--- config.mk ---
export PLATFORM = ihp-sg13g2
export DESIGN_NAME = fetch_stage
export DESIGN_NICKNAME = d
export VERILOG_FILES = /design/src/rtl/fetch_stage.sv
export SDC_FILE = /design/constraint.sdc
export NUM_CORES = 1
export LEC_CHECK = 0
export BUFFER_PORTS_ARGS = -buffer_cell sg13g2_buf_1
export CORE_UTILIZATION = 55
export DETAILED_ROUTE_END_ITERATION = 8
export PLACE_DENSITY = 0.86
export RECOVER_POWER = 50
export SYNTH_ARGS = -nofsm -noshare
export SYNTH_HDL_FRONTEND = slang
export SYNTH_SLANG_ARGS = --single-unit
--- constraint.sdc ---
create_clock -name clk -period 4.1 [get_ports clk]
set_input_delay 0.41 -clock clk [delete_from_list [all_inputs] [get_ports clk]]
set_output_delay 0.41 -clock clk [all_outputs]
set_load 0.01 [all_outputs]
--- src/rtl/fetch_stage.sv ---
// IF stage: owns PC, reads imem combinationally, registers the word into IF/ID (1-cycle fetch latency).
// Backpressure: IF/ID holds while id_valid && !id_ready; redirect flushes IF/ID and beats any stall or halt.
module fetch_stage #(
  parameter logic [31:0] RESET_PC = 32'h0000_0000,
  parameter int          CNT_W    = 16
) (
  input  logic             clk,
  input  logic             rst_n,
  output logic [31:0]      imem_addr,
  input  logic [31:0]      imem_data,
  output logic             id_valid,
  input  logic             id_ready,
  output logic [31:0]      id_instr,
  output logic [31:0]      id_pc_plus4,
  input  logic             redirect,
  input  logic [31:0]      redirect_target,
  output logic             halted,
  output logic [CNT_W-1:0] fetch_count
);

  typedef enum logic {FETCH, HALT} state_t;

  typedef struct packed {
    logic [31:0] instr;
    logic [31:0] pc_plus4;
  } ifid_t;

  state_t           state_q, state_d;
  logic [31:0]      pc_q, pc_d;
  logic             id_valid_q, id_valid_d;
  ifid_t            ifid_q, ifid_d;
  logic             halted_q, halted_d;
  logic [CNT_W-1:0] fetch_count_q, fetch_count_d;

  logic [31:0] pc_plus4;
  logic        load;
  logic        halt_word;

  assign pc_plus4  = pc_q + 32'd4;
  // JMP -1: jump opcode with an all-ones offset, i.e. branches to itself
  assign halt_word = (imem_data[31:26] == 6'b101010) && (imem_data[15:0] == 16'hFFFF);

  always_comb begin
    state_d       = state_q;
    pc_d          = pc_q;
    id_valid_d    = id_valid_q;
    ifid_d        = ifid_q;
    halted_d      = halted_q;
    fetch_count_d = fetch_count_q;
    load          = (state_q == FETCH) && !redirect && (!id_valid_q || id_ready);

    if (redirect) begin
      pc_d       = redirect_target & ~32'h3;
      id_valid_d = 1'b0;
      state_d    = FETCH;
      halted_d   = 1'b0;
    end else if (load) begin
      ifid_d.instr    = imem_data;
      ifid_d.pc_plus4 = pc_plus4;
      id_valid_d      = 1'b1;
      if (fetch_count_q != {CNT_W{1'b1}}) begin
        fetch_count_d = fetch_count_q + CNT_W'(1);
      end
      // PC parks on the halt word so a later redirect is the only way out
      if (halt_word) begin
        state_d  = HALT;
        halted_d = 1'b1;
      end else begin
        pc_d = pc_plus4;
      end
    end else if (id_valid_q && id_ready) begin
      id_valid_d = 1'b0;
    end
  end

  always_ff @(posedge clk or negedge rst_n) begin
    if (!rst_n) begin
      state_q       <= FETCH;
      pc_q          <= RESET_PC;
      id_valid_q    <= 1'b0;
      ifid_q        <= '0;
      halted_q      <= 1'b0;
      fetch_count_q <= '0;
    end else begin
      state_q       <= state_d;
      pc_q          <= pc_d;
      id_valid_q    <= id_valid_d;
      ifid_q        <= ifid_d;
      halted_q      <= halted_d;
      fetch_count_q <= fetch_count_d;
    end
  end

  assign imem_addr   = pc_q;
  assign id_valid    = id_valid_q;
  assign id_instr    = ifid_q.instr;
  assign id_pc_plus4 = ifid_q.pc_plus4;
  assign halted      = halted_q;
  assign fetch_count = fetch_count_q;

endmodule

==> summary.txt, run 1 <==
Run status
  • Status: complete, but fails checks
  • Failing checks: fanout limit

Clocking
  • CTS tree: built
  • Clock Latency Late Sink: 0.34 ns
  • Post_cts resized: 0
  • Clk buf depth: 2
  • Total CTS buffers: 17
  • H-tree levels: 4
  • Hold buffers post-CTS: 0
  • Setup Fix Bufs, Post-CTS: 0
  • CTS clock-pin slew for the worst setup and hold paths: 0.04 ns
  • Root Driver: buf_4
  • Sink Count: 110

STA
  • Peak Freq: 578 MHz
  • Hold WS: 0.234 ns
  • Worst Max-Slew Pin Slew: 0.437 ns
  • Hold Violations, Final: 0
  • Final setup vio count: 0
  • Slew margin rel.: 82.6%
  • Slew Viols, Final: 0
  • Final period utilization: a little over two fifths
  • Final Critical Period: 1.73 ns
  • RSZ-0062 raised after global routing: false
  • Clk_skew: 0.00616 ns
  • Total negative slack: 0 ns
  • Max-fanout violation count: 1

Synth
  • Cell taking the most area after synthesis: dfrbpq_1
  • Top-area cell type share of the netlist area: around 55%
  • FF+latch count, synth: 110
  • Synth cell types: 33
  • Synthesized area: 0.00983 mm^2
  • Synthesized instance count: 527
  • Mean post-synth cell area: 18.7 um^2
  • Synth top area cells: dfrbpq_1 55%, nand2_1 6.1%, mux2_1 5.7%
  • Sequential area share after synthesis: between 50 and 60%
  • Number of synthesis warnings: 1

Job
  • Max cap viols: 0

Global routing
  • Largest net degree at the start of global routing: 17
  • Total Routing Usage GR: 9.91%
  • Number of global-route vias before repair: 4591
  • First-pass GRT wire length: roughly 32000 um
  • Grt ovf: 0
  • Initial antenna violation count: 0

Drt
  • WL/cell: 28.5 um
  • First-pass DRT Iterations: 4
  • DRC viols: 0
  • Routed Antenna Nets: 0
  • Total routed wirelength: 20800 um
  • DR vias: 4436
  • Initial DRC Count: about 280
  • Via density: 6.09

Placement
  • Final Wtd Congestion: 0.540
  • Dpl hpwl: 17000 um
  • Number of I/O port buffers: roughly 180

Power
  • Clk network pwr share: between 20% and 30%
  • Psw: 504 uW
  • Fraction of power consumed by sequential logic: 66.4%
  • Leakage power: 417 nW
  • P_int: 2.05 mW
  • Sw frac: about a fifth
  • Gate power share: 12.1%
  • Cell Pwr Density: 224 mW/mm^2
  • Max VDD drop: 1.71 mV

Die
  • Die Wd: 169 um
  • Full die area: approximately 0.028 mm^2
  • Core Area: 0.0171 mm^2
  • Starting Density: 57.5%
  • I/O pin cnt: 182
  • Tap cells: 0
  • Row count: 34
  • Die height: 169 um

Cells and area
  • Area Overhead vs Synth: 16.0%
  • # diodes: 0
  • Fin nets: 797
  • Fill cell count: 825
  • Share of cells above drive strength 1: 3.43%

Worst setup path
  • WP data required: 4.30 ns
  • Setup crit end kind: register
  • Critical-path maximum fanout: 8
  • Startpoint Class: register
  • Crit path buf inv count: 0
  • Critical path cell sequence: nand3_1, or3_1, nor4_2, nand4_1, xor2_1, o21ai_1
  • Largest stage delay, worst path: 0.34 ns
  • Crit path DAT: a little under 2 ns
  • CP Class: register to register
  • CP max stage cell: nor4_2
  • Top cell family by delay on the critical path: simple AND/OR/NAND/NOR gates

Worst hold path
  • Hold Path Class: input port to register
[power groups by stage]
stage                     registers [mW]  logic (mW)  clock network (mW)
after CTS                           1.70       0.315               0.559
after detailed placement            1.71       0.313                   0
after floorplan                     1.72       0.153                   0
after global routing                1.71       0.343               0.595
final                               1.70       0.308               0.550
after global placement              1.70       0.305                   0
[cell usage after synthesis]
master	n
nor4_1	2
nor2_1	10
and4_1	5
xnor2_1	22
a21o_1	1
a22oi_1	5
nand3_1	36
buf_8	6
a21oi_2	1
nor3_1	6
buf_1	25
nor2b_1	13
and3_1	3
nand4_1	20
nor2_2	2
xor2_1	35
nand3b_1	1
dfrbpq_1	110
nor3_2	4
or2_1	1
buf_4	6
mux2_1	31
tielo	1
nand2_1	83
a21oi_1	6
inv_1	7
and2_1	6
or3_1	7
buf_2	6
nand2b_1	2
o21ai_1	61
or4_1	1
nor4_2	2
[stage by stage]
| step | cell area [um^2] | setup slack [ns] | utilization (%) | power, mW | cells |
|---|---|---|---|---|---|
| 6_report | 11400 | 2.37 | 66.7 | 2.55 | 729 |
| 5_1_grt | 11400 | 2.28 | 66.7 | 2.65 | 729 |
| 4_1_cts | 11400 | 2.40 | 66.8 | 2.57 | 729 |
| 3_5_place_dp | 11000 | 2.05 | 64.4 | 2.02 | 710 |
| 3_3_place_gp | 11000 | 2.12 | 64.4 | 2.01 | 710 |
| 2_1_floorplan | 9850 | 2.67 | - | 1.87 | 530 |
[worst register-to-register path, stage delays in order (launching register included)]
cell,delay [ns]
dfrbpq_1,0.27
nand3_1,0.22
or3_1,0.33
nor4_2,0.34
nand4_1,0.20
xor2_1,0.13
o21ai_1,0.10
[path summary, 6_finish.rpt]
path,from,slack (ns),cells after the start,end
worst max register to register,imem_addr[3]$_DFFE_PN0P_,2.37,6,imem_addr[31]$_DFFE_PN0P_
max in group asynchronous,rst_n,2.64,6,id_instr[3]$_DFFE_PN0P_
min in group asynchronous,rst_n,0.34,1,id_pc_plus4[7]$_DFFE_PN0P_
worst min register to register,id_pc_plus4[26]$_DFFE_PN0P_,0.28,2,id_pc_plus4[26]$_DFFE_PN0P_
worst min-delay path,redirect_target[7],0.23,3,imem_addr[7]$_DFFE_PN0P_
worst max-delay path,imem_addr[3]$_DFFE_PN0P_,2.37,6,imem_addr[31]$_DFFE_PN0P_
[registers in the layout, summed over array words and instances (netlist names)]
signal,cells
fetch_count,16
id_instr,32
halted,1
id_valid,1
id_pc_plus4,30
imem_addr,30
[cells by family after synthesis]
group,Yosys count,share of synthesized area [%]
muxes,31,5.72
buffers and inverters,50,5.11
xor gates and xnor gates,57,8.42
and+or+nand+nor,204,18.8
other,1,0.0738
DFF,110,54.8
AOI/OAI and AO/OA,74,7.01
[routing by layer]
layer	vias up	track usage, %	wire length (um)
Metal3	85	15.1	9340
Metal2	2060	25.8	11000
Metal5	-	0	17
Metal4	4	0	441
Metal1	2287	-	-
[layout by cell type, fill, tap and decap left out, drive strengths merged, types with 3 or more instances in the layout]
master and instances:
a21oi 7, a22oi 5, and2 6, and3 3
and4 5, buf 240, dfrbpq 110, inv 9
mux2 31, nand2 83, nand3 36, nand4 20
nor2 12, nor2b 13, nor3 10, nor4 4
o21ai 61, or3 7, tielo 4, xnor2 22
xor2 35
[layout make-up]
type / instances / area (um^2) / area share [%]
sequential: 110 / 5390 / 47.3
clock inverter: 2 / 10.9 / 0.0955
timing repair buffer: 223 / 1620 / 14.2
tie: 4 / 29.0 / 0.255
inverter: 7 / 38.1 / 0.334
multi-input combinational: 366 / 3920 / 34.4
clock buffer: 17 / 392 / 3.44
No activity file was read; power rests on OpenSTA's default activity.
==> run 2, diff against run 1 <==
- CORE_UTILIZATION: 55 -> 52
- PLACE_DENSITY: 0.86 -> 0.82
- clock period: 4.1 -> 1.8 ns (I/O delays scaled with it)
==> run 2 against run 1 <==
Against the previous run: the flow still finishes with violations (fanout limit); sequential power is 130% higher; via count is 1.2% higher; sequential share of layout area is 1.1 points lower; total power is 130% higher; fmax is 4.7% higher; die area is 4.6% higher; non-clock buffer count is 18 higher; routed wire length is 1.2% higher; critical endpoint unchanged; largest power group unchanged.
==> summary.txt, run 2 (synthesized netlist as in run 1, its figures left out) <==
Run status
  • Status: complete, but fails checks
  • Failing checks: fanout limit

Worst setup path
  • CP Class: register to register
  • Crit path DAT: 1.87 ns (-0.06 ns)
  • Setup crit end kind: register
  • R2R setup slack: 0.15 ns (-2.22 ns)
  • WP data required: 2.01 ns (-2.29 ns)
  • Startpoint Class: register
  • Critical-path maximum fanout: 8 (unchanged)
  • Critical R2R Launch: imem_addr[4]$_DFFE_PN0P_
  • Reg2Reg Capture Point: imem_addr[31]$_DFFE_PN0P_
  • Register-to-Register Path Depth: 6 (unchanged)

Power
  • Leakage power: 496 nW (+19%)
  • Psw: 1.15 mW (+130%)
  • Sw frac: 19.7% (about the same)
  • Fraction of power consumed by sequential logic: 66.0% (-0.4 points)
  • P_int: 4.69 mW (+130%)
  • Max VDD drop: 5.57 mV (+230%)
  • Clk network pwr share: 21.5% (about the same)
  • Gate power share: 12.5% (+0.4 points)
  • Cell Pwr Density: 500 mW/mm^2 (+120%)

Cells and area
  • Share of cells above drive strength 1: 3.61% (+0.19 points)
  • Fill cell count: 964 (+17%)
  • Most frequent cells in the layout: 226 x buf_1, 110 x dfrbpq_1, 83 x nand2_1
  • Final non-filler cell total: 747 (+2.5%)
  • Fin nets: 815 (+2.3%)
  • Area occupied by multi-input gates: 0.00393 mm^2 (+0.18%)
  • Area Overhead vs Synth: 18.7%
  • # diodes: 0 (unchanged)
  • FF+latch area: 0.00539 mm^2 (unchanged)
  • Most common cell after layout, fill and taps aside: buf_1
  • Largest register FFs: 32 (unchanged)

Die
  • I/O pin cnt: 182 (unchanged)
  • Die height: 172 um (+2.3%)
  • Full die area: 0.0298 mm^2 (+4.6%)
  • Starting Density: 52.8% (-4.7 points)
  • Die Wd: 172 um (+2.3%)
  • Tap cells: 0 (unchanged)
  • Core Area: 0.0186 mm^2 (+8.9%)
  • Row count: 36 (+5.9%)

STA
  • Peak Freq: 606 MHz (+4.7%)
  • Clk_skew: 0.00387 ns (-0.00229 ns)
  • Max-fanout violation count: 1 (unchanged)
  • RSZ-0062 raised after global routing: false
  • Hold Violations, Final: 0 (unchanged)
  • Slew margin rel.: 86.9% (+4.3 points)
  • Final WS setup: 0.149 ns (-2.22 ns)
  • Worst Max-Slew Pin Slew: 0.329 ns (-0.108 ns)
  • Final period utilization: 91.7% (+50 points)
  • Total negative slack: 0 ns (unchanged)
  • Final Critical Period: 1.65 ns (-0.0782 ns)
  • Final setup vio count: 0 (unchanged)
  • Slew Viols, Final: 0 (unchanged)

Clocking
  • Setup Fix Bufs, Post-CTS: 0 (unchanged)
  • CTS clock-pin slew for the worst setup and hold paths: 0.04 ns (about the same)
  • Clk buf depth: 2 (unchanged)
  • Clock Latency Late Sink: 0.34 ns (about the same)
  • Root Driver: buf_4
  • Total CTS buffers: 17 (unchanged)
  • Sink Count: 110 (unchanged)
  • CTS tree: built
  • H-tree levels: 4 (unchanged)

Drt
  • Routed Antenna Nets: 0 (unchanged)
  • WL/cell: 28.1 um (-1.2%)
  • DR vias: 4491 (+1.2%)
  • Initial DRC Count: 242 (-13%)
  • First-pass DRT Iterations: 4 (unchanged)
  • DRC viols: 0 (unchanged)
  • Total routed wirelength: 21000 um (+1.2%)
  • Via density: 6.01 (-1.2%)

Job
  • Max cap viols: 0 (unchanged)

Placement
  • Dpl hpwl: 17100 um (+0.65%)
  • Final Wtd Congestion: 0.543 (+0.56%)
  • Number of I/O port buffers: 175 (unchanged)
  • Pre-CTS setup slack: 0.184 ns (-1.87 ns)
  • Post-placement cell count: 714 (+0.56%)

Global routing
  • Number of global-route vias before repair: 4550 (-0.89%)
  • Initial antenna violation count: 0 (unchanged)
  • Largest net degree at the start of global routing: 17 (unchanged)
  • Total Routing Usage GR: 9.49% (-0.42 points)
  • Grt ovf: 0 (unchanged)
  • First-pass GRT wire length: 31900 um (-0.83%)

Worst hold path
  • Hold Path Class: input port to register
  • Hold_sp: redirect_target[7]
  • Min-Delay Path Depth: 3 (unchanged)
  • Hold Crit Endpoint: imem_addr[7]$_DFFE_PN0P_
[run 2: repair_timing]
action                    CTS  global route
gates resized for setup     0             0
hold endpoints to repair   11             3
hold buffers               11             3
[run 2: layer usage]
layer | global-route usage [%] | share of wire, % | vias to the layer above | routed length (um)
Metal5 | 0 | 0 | - | 0
Metal4 | 0.368 | 3.8 | 0 | 808
Metal3 | 13.9 | 42 | 109 | 8890
Metal2 | 24.9 | 54 | 2060 | 11300
Metal1 | - | - | 2322 | -
[run 2: layout make-up]
class	instances	share of cell area, %
clock buffer	17	3.36
clock inverter	2	0.0933
inverter	7	0.327
multi-input combinational	366	33.7
sequential	110	46.2
tie	4	0.249
timing repair buffer	241	16.1
[run 2: through the flow]
stage	total power, mW	instance area [um^2]	utilization (%)	hold slack [ns]
after floorplan	4.27	9850	-	0.276
after global placement	4.58	11100	59.4	0.270
after detailed placement	4.62	11100	59.4	0.275
after CTS	5.88	11600	62.5	0.00177
after global routing	6.06	11700	62.7	0.000674
final	5.84	11700	62.7	0.0179
[run 2: how the worst max path moves through the flow]
stage / slack [ns] / startpoint / end / cells past startpoint
after floorplan: 0.40 / imem_addr[3]$_DFFE_PN0P_ / imem_addr[28]$_DFFE_PN0P_ / 8
after global placement: 0.24 / imem_addr[4]$_DFFE_PN0P_ / imem_addr[31]$_DFFE_PN0P_ / 6
after detailed placement: 0.18 / imem_addr[4]$_DFFE_PN0P_ / imem_addr[31]$_DFFE_PN0P_ / 6
after CTS: 0.17 / imem_addr[4]$_DFFE_PN0P_ / imem_addr[31]$_DFFE_PN0P_ / 6
after global routing: 0.02 / imem_addr[13]$_DFFE_PN0P_ / imem_addr[31]$_DFFE_PN0P_ / 6
final: 0.15 / imem_addr[4]$_DFFE_PN0P_ / imem_addr[31]$_DFFE_PN0P_ / 6
[run 2: power groups by stage]
stage | registers, mW | clock network, mW | logic (mW)
5_1_grt | 3.89 | 1.36 | 0.812
3_3_place_gp | 3.87 | 0 | 0.708
4_1_cts | 3.86 | 1.28 | 0.748
3_5_place_dp | 3.89 | 0 | 0.729
6_report | 3.85 | 1.25 | 0.730
2_1_floorplan | 3.92 | 0 | 0.348
[run 2: worst max-delay path, stage by stage, from the launching register on]
cell      delay (ns)
dfrbpq_1        0.25
nand3_1         0.20
or3_1           0.32
nor4_2          0.34
nand4_1         0.19
xor2_1          0.13
o21ai_1         0.08
